--- src/rtl/spram_ctrl_if.sv ---
// Client-side bus of spram_ctrl: command handshake, write beat stream and read beat stream.
// The client is the master; spram_ctrl is the slave.
interface spram_ctrl_if #(
    parameter int unsigned WD = 8,
    parameter int unsigned AD = 4
);
    logic          cmd_valid;
    logic          cmd_ready;
    logic          cmd_wr;
    logic [AD-1:0] cmd_addr;
    logic [AD-1:0] cmd_len;
    logic          wr_valid;
    logic          wr_ready;
    logic [WD-1:0] wr_data;
    logic          rd_valid;
    logic [WD-1:0] rd_data;
    logic          rd_last;
    logic          done;

    modport master (
        output cmd_valid, cmd_wr, cmd_addr, cmd_len, wr_valid, wr_data,
        input  cmd_ready, wr_ready, rd_valid, rd_data, rd_last, done
    );

    modport slave (
        input  cmd_valid, cmd_wr, cmd_addr, cmd_len, wr_valid, wr_data,
        output cmd_ready, wr_ready, rd_valid, rd_data, rd_last, done
    );
endinterface

--- src/rtl/spram_ctrl.sv ---
// Burst master for a single-port SRAM with registered read data; wrapping auto-increment address.
// Optional SPRAM_CTRL_INIT_EN: after reset, zero-fill the whole SRAM before accepting commands.
module spram_ctrl #(
    parameter int unsigned WD = 8,
    parameter int unsigned AD = 4
) (
    input  logic          clk,
    input  logic          rst,
    spram_ctrl_if.slave   bus,
    output logic          mem_cs_n_o,
    output logic          mem_w_r_n_o,
    output logic [AD-1:0] mem_addr_o,
    output logic [WD-1:0] mem_din_o,
    input  logic [WD-1:0] mem_dout_i
);

    typedef enum logic [2:0] {
        StIdle,
        StWrite,
        StRead,
        StDrain
`ifdef SPRAM_CTRL_INIT_EN
        , StInit
`endif
    } state_e;

    state_e        state_q;
    logic [AD-1:0] cur_q;
    logic [AD-1:0] rem_q;
    logic [1:0]    rd_vld_q;
    logic [1:0]    rd_lst_q;
    logic          done_q;
    logic          cs_n_q;
    logic          w_r_n_q;
    logic [AD-1:0] addr_q;
    logic [WD-1:0] din_q;
`ifdef SPRAM_CTRL_INIT_EN
    logic          init_q;
`endif

    always_ff @(posedge clk or posedge rst) begin
        if (rst) begin
`ifdef SPRAM_CTRL_INIT_EN
            state_q <= StInit;
            rem_q   <= '1;
            init_q  <= 1'b1;
`else
            state_q <= StIdle;
            rem_q   <= '0;
`endif
            cur_q    <= '0;
            rd_vld_q <= '0;
            rd_lst_q <= '0;
            done_q   <= 1'b0;
            cs_n_q   <= 1'b1;
            w_r_n_q  <= 1'b0;
            addr_q   <= '0;
            din_q    <= '0;
        end else begin
            cs_n_q   <= 1'b1;
            done_q   <= 1'b0;
            rd_vld_q <= {rd_vld_q[0], 1'b0};
            rd_lst_q <= {rd_lst_q[0], 1'b0};
            unique case (state_q)
                StIdle: begin
                    if (bus.cmd_valid) begin
                        cur_q   <= bus.cmd_addr;
                        rem_q   <= bus.cmd_len;
                        state_q <= bus.cmd_wr ? StWrite : StRead;
                    end
                end
                StWrite: begin
                    if (bus.wr_valid) begin
                        cs_n_q  <= 1'b0;
                        w_r_n_q <= 1'b1;
                        addr_q  <= cur_q;
                        din_q   <= bus.wr_data;
                        cur_q   <= cur_q + 1'b1;
                        if (rem_q == '0) state_q <= StDrain;
                        else             rem_q   <= rem_q - 1'b1;
                    end
                end
                StRead: begin
                    cs_n_q   <= 1'b0;
                    w_r_n_q  <= 1'b0;
                    addr_q   <= cur_q;
                    cur_q    <= cur_q + 1'b1;
                    // Issue flags ride two stages to line up with the SRAM's registered output.
                    rd_vld_q <= {rd_vld_q[0], 1'b1};
                    rd_lst_q <= {rd_lst_q[0], rem_q == '0};
                    if (rem_q == '0) state_q <= StDrain;
                    else             rem_q   <= rem_q - 1'b1;
                end
                StDrain: begin
                    state_q <= StIdle;
`ifdef SPRAM_CTRL_INIT_EN
                    done_q  <= ~init_q;
                    init_q  <= 1'b0;
`else
                    done_q  <= 1'b1;
`endif
                end
`ifdef SPRAM_CTRL_INIT_EN
                StInit: begin
                    cs_n_q  <= 1'b0;
                    w_r_n_q <= 1'b1;
                    addr_q  <= cur_q;
                    din_q   <= '0;
                    cur_q   <= cur_q + 1'b1;
                    if (rem_q == '0) state_q <= StDrain;
                    else             rem_q   <= rem_q - 1'b1;
                end
`endif
                default: state_q <= StIdle;
            endcase
        end
    end

    assign bus.cmd_ready = (state_q == StIdle);
    assign bus.wr_ready  = (state_q == StWrite);
    assign bus.rd_valid  = rd_vld_q[1];
    assign bus.rd_last   = rd_lst_q[1];
    assign bus.rd_data   = mem_dout_i;
    assign bus.done      = done_q;

    assign mem_cs_n_o  = cs_n_q;
    assign mem_w_r_n_o = w_r_n_q;
    assign mem_addr_o  = addr_q;
    assign mem_din_o   = din_q;

endmodule
--- src/flat_wrapper.sv ---
// flat-port wrapper written by rule: the top's interface ports become plain ports
module spram_ctrl_flat 
#(
    parameter int unsigned WD = 8,
    parameter int unsigned AD = 4
)
  (clk, rst, mem_cs_n_o, mem_w_r_n_o, mem_addr_o, mem_din_o, mem_dout_i, bus_cmd_valid, bus_cmd_wr, bus_cmd_addr, bus_cmd_len, bus_wr_valid, bus_wr_data, bus_cmd_ready, bus_wr_ready, bus_rd_valid, bus_rd_data, bus_rd_last, bus_done);
  spram_ctrl_if #(.WD(WD), .AD(AD)) bus_i ();
  input  logic clk;
  input  logic rst;
  output logic mem_cs_n_o;
  output logic mem_w_r_n_o;
  output logic [AD-1:0] mem_addr_o;
  output logic [WD-1:0] mem_din_o;
  input  logic [WD-1:0] mem_dout_i;
  input wire logic [$bits(bus_i.cmd_valid)-1:0] bus_cmd_valid;
  input wire logic [$bits(bus_i.cmd_wr)-1:0] bus_cmd_wr;
  input wire logic [$bits(bus_i.cmd_addr)-1:0] bus_cmd_addr;
  input wire logic [$bits(bus_i.cmd_len)-1:0] bus_cmd_len;
  input wire logic [$bits(bus_i.wr_valid)-1:0] bus_wr_valid;
  input wire logic [$bits(bus_i.wr_data)-1:0] bus_wr_data;
  output wire logic [$bits(bus_i.cmd_ready)-1:0] bus_cmd_ready;
  output wire logic [$bits(bus_i.wr_ready)-1:0] bus_wr_ready;
  output wire logic [$bits(bus_i.rd_valid)-1:0] bus_rd_valid;
  output wire logic [$bits(bus_i.rd_data)-1:0] bus_rd_data;
  output wire logic [$bits(bus_i.rd_last)-1:0] bus_rd_last;
  output wire logic [$bits(bus_i.done)-1:0] bus_done;
  assign bus_i.cmd_valid = bus_cmd_valid;
  assign bus_i.cmd_wr = bus_cmd_wr;
  assign bus_i.cmd_addr = bus_cmd_addr;
  assign bus_i.cmd_len = bus_cmd_len;
  assign bus_i.wr_valid = bus_wr_valid;
  assign bus_i.wr_data = bus_wr_data;
  assign bus_cmd_ready = bus_i.cmd_ready;
  assign bus_wr_ready = bus_i.wr_ready;
  assign bus_rd_valid = bus_i.rd_valid;
  assign bus_rd_data = bus_i.rd_data;
  assign bus_rd_last = bus_i.rd_last;
  assign bus_done = bus_i.done;
  spram_ctrl #(.WD(WD), .AD(AD)) u_core (.clk(clk), .rst(rst), .bus(bus_i), .mem_cs_n_o(mem_cs_n_o), .mem_w_r_n_o(mem_w_r_n_o), .mem_addr_o(mem_addr_o), .mem_din_o(mem_din_o), .mem_dout_i(mem_dout_i));
endmodule
--- config.mk ---
export PLATFORM = asap7
export DESIGN_NAME = spram_ctrl_flat
export DESIGN_NICKNAME = d
export VERILOG_FILES = /design/src/rtl/spram_ctrl_if.sv /design/src/rtl/spram_ctrl.sv /design/src/flat_wrapper.sv
export SDC_FILE = /design/constraint.sdc
export NUM_CORES = 1
export LEC_CHECK = 0
export BUFFER_PORTS_ARGS = -buffer_cell BUFx2_ASAP7_75t_R
export CORE_MARGIN = 1.2
export CORE_UTILIZATION = 28
export CORNER = TC
export CTS_CLUSTER_DIAMETER = 20
export DETAILED_ROUTE_END_ITERATION = 10
export PLACE_DENSITY = 0.56
export SETUP_SLACK_MARGIN = 20.0
export SYNTH_ARGS = -nofsm -noshare
export SYNTH_HDL_FRONTEND = slang
export SYNTH_SLANG_ARGS = --single-unit
--- constraint.sdc ---
# times in ps, capacitances in fF
create_clock -name clk -period 370 [get_ports clk]
set_input_delay 37 -clock clk [delete_from_list [all_inputs] [get_ports clk]]
set_output_delay 37 -clock clk [all_outputs]
set_load 2 [all_outputs]
# Word-level counts from Yosys, hierarchy flattened
# Index checks and enable logic that the tools add are counted.
# Widths: inputs -> output; s select.
# totals
regBits	30
in_bits	29
out_inout_bits	27
# classes
addsub	2
eq_ne	5
n_mux	21
n_reduce_logical	8
# op_table
operator	n
$mux 4	6
$pmux 4 s3	2
$mux 3	3
$pmux 3 s3	1
$pmux 4 s2	1
$eq 3x2->1 const B	2
$reduce_and 2->1	3
$mux 1	5
$add 4x1->4 const B	1
$logic_not 4->1	1
$ne 2x2->1 const B	2
$pmux 1 s2	2
$sub 4x1->4 const B	1
$eq 3x1->1 const B	1
$logic_not 3->1	1
$reduce_and 3->1	1
$reduce_bool 3->1	1
$mux 2	1
$reduce_bool 2->1	1

# Logic depth before layout (Yosys ltp)
# Gate-level depths: netlist (run 1).
# depth
ltp_word	4
mapped_depth	6

# Worst setup path before layout (run 1)
# No wires, ideal clock.
# synth_timing
path_kind	reg-to-reg
from	register u_core.state_q[0]
to	register u_core.cur_q[1]
setup_ps	18.8
t_arrival_ps	205.4
path_slack_ps	145.8
path_stages_with_launch	7
n_path_buf	2
synth_period_minus_slack_ps	224.2
cell_sequence	DFFASRHQNx1 BUFx6f XOR2x2 BUFx3 AND3x1 AO21x1 AO22x2
# synth_via
elab_chain_len	3
elab_cells_between_ends	8
classes_between	4 x eq/ne; 1 x mux; 3 x reduce/logical
# synth_rtl
element	line_no	text
from (decl)	spram_ctrl.sv:27	state_e state_q;
from (signal assigned)	spram_ctrl.sv:48	state_q <= StIdle;
from (signal assigned)	spram_ctrl.sv:69	state_q <= bus.cmd_wr ? StWrite : StRead;
from (signal assigned)	spram_ctrl.sv:79	if (rem_q == '0) state_q <= StDrain;
$eq 3x1->1, or another cell as far along	spram_ctrl.sv:64	unique case (state_q)
$ne 2x2->1 (no line) / $reduce_bool 3->1 (equally long branches)	-	
$reduce_and 3->1 (no line)	-	
to (signal assigned)	spram_ctrl.sv:67	cur_q <= bus.cmd_addr;
to (signal assigned)	spram_ctrl.sv:78	cur_q <= cur_q + 1'b1;
to (signal assigned)	spram_ctrl.sv:87	cur_q <= cur_q + 1'b1;
to (decl)	spram_ctrl.sv:28	logic [AD-1:0] cur_q;
# Several ways; a longest one is shown, not always the timed one.
# A chain may end at the register's enable or synchronous reset.

# Worst setup path in the final report (run 1)
# layout_timing
from	register u_core.state_q[1]
to	register u_core.din_q[0] (netlist: u_core.mem_din_o[0])
# layout_via
elab_chain_len	2
# layout_rtl
element	line_no	text
$eq 3x1->1	spram_ctrl.sv:64	
$reduce_and 2->1 (no line)	-	
to (signal assigned)	spram_ctrl.sv:77	din_q <= bus.wr_data;
to (decl)	spram_ctrl.sv:36	logic [WD-1:0] din_q;
# Every way passes these cells.

==> reports/qor.txt, run 1 <==
Fmax: 3730 MHz
RSZ-0062 raised after global routing: false
Worst-margin pin slew: 105 ps
Post-synth top area share: 51.2%
Post-route ant nets: 0
Via count: 1481
Fin crit share: 72.6%
Yosys cell types: 29
Crit path required time: 403 ps
DRC viols: 0
Routed WL per cell: 1.42 µm
Clock Latency Late Sink: 49 ps
First-pass GRT wire length: 635 µm
CTS tree: built
Crit Path Max Fanout: 13
Hold_ws: 5.82 ps
Slew Limit Fails: 0
Final setup fails: 0
Flops & latches, synth: 29
Post-synth top area cell: DFFASRHQNx1
Sequential fraction of the synthesis area: 51.2%
Initial Util: 29.5%
Min cycle time layout: 268 ps
Final core occ: 37.8%
Max_cap viols: 0
Clock buffer depth: 2
Top cells by area, synth: DFFASRHQNx1 (51%), OA21x2 (6.6%), INVx1 (6.3%)
FF-to-FF Start: u_core.state_q[1]
Global routing usage on M3: 6.72%
Crit end category: flop
Status: complete, no violations
Chip width: 11.2 µm
Die area: 125 µm²
Maximum VDD drop: 3680 µV
Antenna Cells: 0
# Post-CTS Setup Buffers: 0
Crit Path Category: flop to flop
Final hold viol count: 0
Flip-flop and latch area: 11.0 µm²
Core Region: 72.8 µm²
CP Launch Point: u_core.state_q[1]
Share of cells above drive strength 1: 35.3%
Worst Skew: 4.53 ps
# fillers: 400
Netlist Area Pre-Place: 21.5 µm²
Remaining global-route overflow: 0
Num CTS Buffers: 5
Leak pwr: 17.4 nW
Port Buf Inserts: 39
Drt initial violations: 18
Num rows: 31
DRT Pass-1 Iters: 3
Synthesized instance count: 152
CTS Hold Bufs: 0
Setup tns final: 0 ps
# nets final: 246
Die height: 11.2 µm
Multi-input logic area: 7.98 µm²
Slew headroom: 67.1%
Largest net degree at the start of global routing: 19
Number of global-route vias before repair: 1373
Detailed Place HPWL: 308 µm
Final estimated routing congestion in global placement: 0.503
Clock transition at path regs: 29 ps
Vias per cell: 5.29
Crit path DAT: 301 ps
CTS root buffer: BUFx2
M4 Resource Use GR: 2.39%
H-tree depth: 2
M2 Use GR: 9.35%
Total Routing Usage GR: 4.05%
Hold/Removal Path Class: primary input to async pin
Pwr per Cell Area: 20500 nW/µm²
CTS Sinks: 29
Total wire length: 398 µm
Startpoint Class: flop
Pwr Total: 564 µW
Syn avg cell area: 0.141 µm²
Area Growth Syn to Fin: 28.0%
# resized after CTS: 0
Num ports: 56
Yosys warning count: 1
GRT busiest layer: M2
-- cells in the mapped netlist, drive strengths merged --
library cell and instances:
AND2 4, AND3 7, AND4 1, AO21 12
AO22 2, AO32 1, AOI21 4, AOI22 1
AOI221 1, BUF 13, DFFASRHQN 29, INV 31
NAND2 11, NOR2 2, OA21 14, OA211 2
OAI21 5, OAI22 1, OR2 1, OR3 5
OR4 2, TIEHI 1, XNOR2 1, XOR2 1
-- final timing paths --
kind                       slack, ps             endpoint  cells after the start
max in group asynchronous        280      u_core.cur_q[3]                      3
hold reg to reg                   45   u_core.rd_vld_q[1]                      1
setup reg to reg                 102  u_core.mem_din_o[0]                      6
min in group clk                   7  u_core.mem_din_o[3]                      2
hold / removal                     6  u_core.mem_din_o[0]                      2
setup / recovery                 102  u_core.mem_din_o[0]                      6
-- metrics by stage --
stage | instance area (µm²) | setup slack, ps | instances
2_1_floorplan | 22.7 | 146 | 180
3_3_place_gp | 26.6 | 113 | 272
3_5_place_dp | 26.6 | 108 | 272
4_1_cts | 27.5 | 101 | 280
5_1_grt | 27.5 | 90.4 | 280
6_report | 27.5 | 102 | 280
-- kinds of logic (layout without fill, tap and decap cells) --
| group | count (synthesis) | count (layout) | synth area share, % |
|---|---|---|---|
| other cells | 1 | 29 | 0.204 |
| xor+xnor | 2 | 2 | 1.49 |
| simple gates | 33 | 33 | 13.9 |
| compound gates | 43 | 43 | 21.7 |
| flops | 29 | 29 | 51.2 |
| buf+inv | 44 | 82 | 11.5 |
-- routing by layer --
metal  wire, µm  vias to the layer above
M2          172                      789
M1            -                      582
M5           17                        2
M4           42                       27
M7            0                        -
M6            0                        0
M3          166                       81
-- where the power goes --
group	leakage [nW]	total [mW]	internal (mW)	switching [mW]
Combinational	11.1	0.299	0.147	0.152
Clock	1.13	0.0747	0.0429	0.0318
Sequential	5.21	0.190	0.158	0.0317
Total	17.4	0.564	0.348	0.216
-- cell usage in the layout (no fill, tap or decap) --
| cell type | count |
|---|---|
| TIEHIx1 | 29 |
| DFFASRHQNx1 | 29 |
| AOI22x1 | 1 |
| OAI21x1 | 5 |
| AO21x2 | 1 |
| INVx1 | 31 |
| AND4x1 | 1 |
| NAND2x1 | 10 |
| BUFx10 | 1 |
| OR4x1 | 2 |
| AND2x2 | 4 |
| AND3x1 | 7 |
| OR2x2 | 1 |
| AO22x2 | 1 |
| XOR2x2 | 1 |
| OR3x1 | 5 |
| AO21x1 | 11 |
| AO22x1 | 1 |
| NAND2x2 | 1 |
| AOI221x1 | 1 |
| XNOR2x2 | 1 |
| BUFx3 | 4 |
| NOR2x1 | 2 |
| OAI22x1 | 1 |
| OA21x2 | 14 |
| OA211x2 | 2 |
| AOI21x1 | 4 |
| BUFx8 | 2 |
| AO32x1 | 1 |
| BUFx2 | 44 |
-- registers in the layout, summed over array words and instances (netlist names) --
signal              cells
u_core.mem_addr_o       4
u_core.rd_vld_q         2
u_core.mem_cs_n_o       1
u_core.mem_w_r_n_o      1
u_core.rem_q            4
u_core.rd_lst_q         2
u_core.bus.done         1
u_core.state_q          2
u_core.cur_q            4
u_core.mem_din_o        8
-- area by class of cell --
class | instances | share of cell area (%)
Clock buffer | 8 | 3.34
Tap cell | 62 | 6.57
Tie cell | 29 | 4.61
Inverter | 31 | 4.93
Timing Repair Buffer | 43 | 11.6
Sequential cell | 29 | 40.0
Multi-Input combinational cell | 78 | 29.0
-- worst max-delay path, stage by stage, from the launching register on --
cell	delay (ps)
DFFASRHQNx1	58
BUFx3	29
INVx1	19
OR3x1	56
BUFx3	46
NAND2x1	16
OA21x2	23
No activity file was read; power rests on OpenSTA's default activity.
==> run 2: changes to the inputs <==
--- a/config.mk
+++ b/config.mk
@@ -11,7 +11,7 @@
 export CORNER = TC
 export CTS_CLUSTER_DIAMETER = 20
 export DETAILED_ROUTE_END_ITERATION = 10
-export PLACE_DENSITY = 0.56
+export PLACE_DENSITY = 0.57
 export SETUP_SLACK_MARGIN = 20.0
 export SYNTH_ARGS = -nofsm -noshare
 export SYNTH_HDL_FRONTEND = slang
==> constraint.sdc (replaced) <==
# times in ps, capacitances in fF
create_clock -name clk -period 239 [get_ports clk]
set_input_delay 23.9 -clock clk [delete_from_list [all_inputs] [get_ports clk]]
set_output_delay 23.9 -clock clk [all_outputs]
set_load 2 [all_outputs]
==> run 2 against run 1 <==
Effect of this change: global-route usage grew 0.46 points; final cell count increased by 10%; largest power group unchanged; wire length increased by 9.0%; critical path depth is the same; register-to-register slack worse by 94 ps; critical endpoint is now u_core.mem_din_o[5]; hold slack better by 2.7 ps; non-clock buffer count rose by 27; sequential share of layout area shrank 4.3 points; worst setup slack got worse by 94 ps; via count grew 12%.
==> reports/qor.txt, run 2 (synthesized netlist as in run 1, its figures left out) <==
Vias per cell: 5.37
Most common cell after layout, fill and taps aside: BUFx2
Max_cap viols: 0
Hold/Removal Path Class: primary input to flop
Num rows: 31
Fmax: 4330 MHz
Crit end category: flop
Routed WL per cell: 1.40 µm
DRC viols: 0
Hold_sp: bus_cmd_len[2]
Antenna Cells: 0
Share of cells above drive strength 1: 45.7%
Area Growth Syn to Fin: 43.5%
Switching pwr: 372 µW
Fin crit share: 96.6%
Placed cell area: 27.1 µm²
CP Launch Point: u_core.state_q[1]
Via count: 1658
Total wire length: 434 µm
Int Pwr: 608 µW
Startpoint Class: flop
CTS Sinks: 29
Worst-margin pin slew: 56.6 ps
DRT Pass-1 Iters: 2
Crit Path Max Fanout: 7
Die height: 11.2 µm
H-tree depth: 2
Slew Limit Fails: 0
Clock Latency Late Sink: 49 ps
First-pass GRT wire length: 725 µm
Clk pwr share: 11.3%
Post-route ant nets: 0
Clock buffer depth: 2
Setup tns final: 0 ps
Pwr per Cell Area: 31800 nW/µm²
Number of flip-flops in the largest register: 8
CTS root buffer: BUFx2
Total Routing Usage GR: 4.51%
Min cycle time layout: 231 ps
Crit path DAT: 265 ps
Core Region: 72.8 µm²
Seq pwr share: 30.0%
Clock transition at path regs: 28 ps
Maximum VDD drop: 6300 µV
Leak pwr: 22.0 nW
Worst r2r dst: u_core.mem_din_o[5]
RSZ-0062 raised after global routing: true
Largest net degree at the start of global routing: 30
Status: complete, no violations
Highest-count cells in the layout ignoring fill and taps: BUFx2 (54), INVx1 (30), DFFASRHQNx1 (29), TIEHIx1 (29), BUFx3 (15)
Final core occ: 42.4%
Final setup fails: 0
Final instance area: 30.8 µm²
Crit Path Category: flop to flop
Die area: 125 µm²
Combinational share of power: 58.7%
CP endpoint: u_core.mem_din_o[5]
Drt initial violations: 31
Worst Skew: 3.57 ps
# nets final: 275
Remaining global-route overflow: 0
FF-to-FF Start: u_core.state_q[1]
Port Buf Inserts: 39
R2r worst-path depth: 6
Crit path required time: 273 ps
Sw frac: 38.0%
Number of global-route vias before repair: 1546
Final hold viol count: 0
Final estimated routing congestion in global placement: 0.497
Detailed Place HPWL: 304 µm
Slew headroom: 82.3%
Num ports: 56
Reg2Reg Setup Slack: 8 ps
Chip width: 11.2 µm
CTS tree: built
Num CTS Buffers: 5
Initial Util: 29.5%
-- run 2: final cells by class --
cell class | instances | area (µm²)
Multi-Input combinational cell | 80 | 8.75
Sequential cell | 29 | 11.0
Fill cell | 398 | 41.9
Tie cell | 29 | 1.27
Timing Repair Buffer | 70 | 5.80
Clock buffer | 8 | 0.846
Tap cell | 62 | 1.81
Inverter | 31 | 1.37
-- run 2: critical path, stage by stage, from the launching register on --
cell and delay, ps:
DFFASRHQNx1 68, BUFx3 25, INVx2 10, OR3x2 44, BUFx6f 30, NAND2x1 13
OA21x2 23
-- run 2: what timing repair did --
item | 4_1_cts | 5_1_grt
hold buffers | 11 | 0
pin swaps | 5 | 4
setup buffers | 8 | 3
setup endpoints to repair | 23 | 22
gates resized for setup | 7 | 12
endpoints found under the hold margin | 38 | 0
cloned | 2 | 1
-- run 2: worst min path at each step --
| stage | to | slack (ps) | cells after the start |
|---|---|---|---|
| floorplan | u_core.cur_q[3] | 33 | 2 |
| global placement | u_core.rd_vld_q[1] | 47 | 1 |
| detailed placement | u_core.rd_vld_q[1] | 47 | 1 |
| CTS | u_core.mem_din_o[3] | 7 | 3 |
| global route | u_core.mem_din_o[3] | 4 | 3 |
| finish | u_core.rem_q[2] | 9 | 3 |
-- run 2: per-stage QoR --
step	hold slack, ps	setup slack [ps]	cells	power, mW
finish	8.50	8.05	309	0.980
CTS	6.90	14.9	305	0.955
floorplan	33.1	17.7	180	0.698
global placement	46.8	-5.43	276	0.781
global route	3.73	5.92	309	1.02
detailed placement	47.3	-8.19	276	0.782
-- run 2: power groups by stage --
stage	Sequential, mW	Combinational (mW)	Clock, mW
final	0.294	0.575	0.110
after floorplan	0.294	0.404	0
after CTS	0.289	0.555	0.111
after global placement	0.299	0.483	0
after detailed placement	0.299	0.483	0
after global routing	0.299	0.607	0.117
-- run 2: routing by layer --
| metal | vias to the layer above | wire (µm) | share of wire, % | GRT usage, % |
|---|---|---|---|---|
| M4 | 30 | 35 | 8.1 | 2.13 |
| M5 | 6 | 21 | 4.8 | 1.71 |
| M3 | 86 | 196 | 45 | 7.89 |
| M1 | 641 | - | - | - |
| M6 | 0 | 0 | 0 | 0.208 |
| M7 | - | 0 | 0 | 0 |
| M2 | 895 | 181 | 42 | 10.4 |
==> run 3: changes to the inputs <==
--- a/config.mk
+++ b/config.mk
@@ -7,11 +7,11 @@
 export LEC_CHECK = 0
 export BUFFER_PORTS_ARGS = -buffer_cell BUFx2_ASAP7_75t_R
 export CORE_MARGIN = 1.2
-export CORE_UTILIZATION = 28
+export CORE_UTILIZATION = 46
 export CORNER = TC
 export CTS_CLUSTER_DIAMETER = 20
 export DETAILED_ROUTE_END_ITERATION = 10
-export PLACE_DENSITY = 0.57
+export PLACE_DENSITY = 0.82
 export SETUP_SLACK_MARGIN = 20.0
 export SYNTH_ARGS = -nofsm -noshare
 export SYNTH_HDL_FRONTEND = slang
==> run 3 against run 2 <==
Effect of this change: hold slack got worse by 6.3 ps; critical endpoint is now u_core.mem_din_o[3]; clock power barely moved; total power fell by 0.45%; combinational power barely moved.
==> reports/qor.txt, run 3 (synthesized netlist as in run 1, its figures left out) <==
Crit path required time: 272 ps
M3 Wirelength: 217 µm
Clock buffer depth: 2
Num CTS Buffers: 5
Leak pwr: 21.7 nW
CTS Sinks: 29
Port Buf Inserts: 39
Post-route ant nets: 0
Die area: 85.3 µm²
DRC viols: 0
Worst-margin pin slew: 138 ps
# nets final: 275
Vias per cell: 5.66
Clock transition at path regs: 28 ps
Highest-count cells in the layout ignoring fill and taps: BUFx2 (56), INVx1 (29), DFFASRHQNx1 (29), TIEHIx1 (29), OA21x2 (14)
Total Routing Usage GR: 6.61%
Detailed Place HPWL: 301 µm
Drt initial violations: 63
Most common cell on crit path: BUFx6f
Fmax: 4370 MHz
Pwr per Cell Area: 32400 nW/µm²
Crit path cell chain: BUFx6f -> INVx1 -> OR3x2 -> BUFx6f -> NAND2x1 -> OA21x2
Num rows: 24
Number of global-route vias before repair: 1592
Slowest CP cell: DFFASRHQNx1
Hold/Removal Path Class: primary input to async pin
Routed WL per cell: 1.49 µm
Max stage delay on crit path: 62 ps
H-tree depth: 2
Slew headroom: 56.7%
Number of flip-flops in the largest register: 8
RSZ-0062 raised after global routing: true
Max_cap viols: 0
Crit end category: flop
Final core occ: 68.7%
Remaining global-route overflow: 0
Fin crit share: 95.8%
Crit Path Max Fanout: 7
DRT Pass-1 Iters: 4
M2 Wirelength: 160 µm
Min cycle time layout: 229 ps
Antenna Cells: 0
Crit Path Category: flop to flop
Worst r2r dst: u_core.mem_din_o[3]
Clock Latency Late Sink: 50 ps
Status: complete, no violations
Most common cell after layout, fill and taps aside: BUFx2
Chip width: 9.24 µm
R2r worst-path depth: 6
CTS tree: built
Total wire length: 440 µm
Final setup fails: 0
Startpoint Class: flop
M4 WL: 43 µm
Reg2Reg Setup Slack: 10 ps
Pwr Total: 975 µW
Share of cells above drive strength 1: 43.7%
Setup tns final: 0 ps
FF-to-FF Start: u_core.state_q[1]
Num ports: 56
Crit path DAT: 262 ps
Area Growth Syn to Fin: 39.9%
Slew Limit Fails: 0
Core Region: 43.7 µm²
First-pass GRT wire length: 729 µm
CTS root buffer: BUFx2
Maximum VDD drop: 7960 µV
Final estimated routing congestion in global placement: 0.520
Initial Util: 49.1%
Via count: 1671
Final hold viol count: 0
Die height: 9.24 µm
Largest net degree at the start of global routing: 16
Worst Skew: 4.14 ps
==> run 3: timing repair <==
action | in CTS | in global routing
resized for setup | 4 | 7
gates cloned | 3 | 2
endpoints found under the setup margin | 22 | 22
hold buffers | 10 | 0
setup buffers | 7 | 3
pin swaps | 7 | 8
endpoints found under the hold margin | 10 | 0
==> run 3: per-stage QoR <==
step	hold slack, ps	instance area, µm²	worst slack (ps)	cells
after floorplan	33.1	22.8	17.7	180
after global placement	46.8	26.7	1.35	262
after detailed placement	47.8	26.7	-1.37	262
after CTS	1.03	29.5	9.75	290
after global routing	0.538	30.1	2.64	295
final	2.20	30.1	9.99	295
==> run 3: layout make-up <==
cell class	count	area (µm²)
clock buffer	8	0.846
fill	224	13.7
inverter	31	1.39
multi-input combinational	80	8.34
sequential	29	11.0
tap	48	1.40
tie	29	1.27
timing repair buffer	70	5.83
==> run 3: worst max path at each step <==
stage	startpoint	endpoint	cells past startpoint
floorplan	u_core.state_q[1]	u_core.mem_addr_o[1]	6
global placement	u_core.state_q[1]	u_core.rem_q[0]	4
detailed placement	u_core.state_q[1]	u_core.mem_addr_o[1]	5
CTS	u_core.state_q[0]	bus_wr_ready	4
global route	u_core.state_q[1]	u_core.mem_din_o[5]	6
finish	u_core.state_q[1]	u_core.mem_din_o[3]	6
==> run 3: where the power goes <==
group	switching [mW]	internal, mW	leakage [nW]
Clock	0.0484	0.0601	1.02
Sequential	0.0493	0.245	5.21
Combinational	0.273	0.299	15.4
Total	0.371	0.605	21.7
==> run 3: layer usage <==
| layer | vias up | part of all wire, % | track usage, % |
|---|---|---|---|
| M6 | 0 | 0 | 0.0763 |
| M7 | - | 0 | 0 |
| M1 | 641 | - | - |
| M5 | 2 | 4.3 | 2.75 |
| M3 | 110 | 49 | 12.9 |
| M4 | 35 | 9.8 | 3.02 |
| M2 | 883 | 36 | 13.6 |
==> run 3: worst max-delay path: cells and delay by family, from the launching register on <==
family	cells	cell delay (ps)
AO/OA/AOI/OAI	1	23
buffers and inverters	3	66
flip-flops	1	62
AND/OR/NAND/NOR	2	60
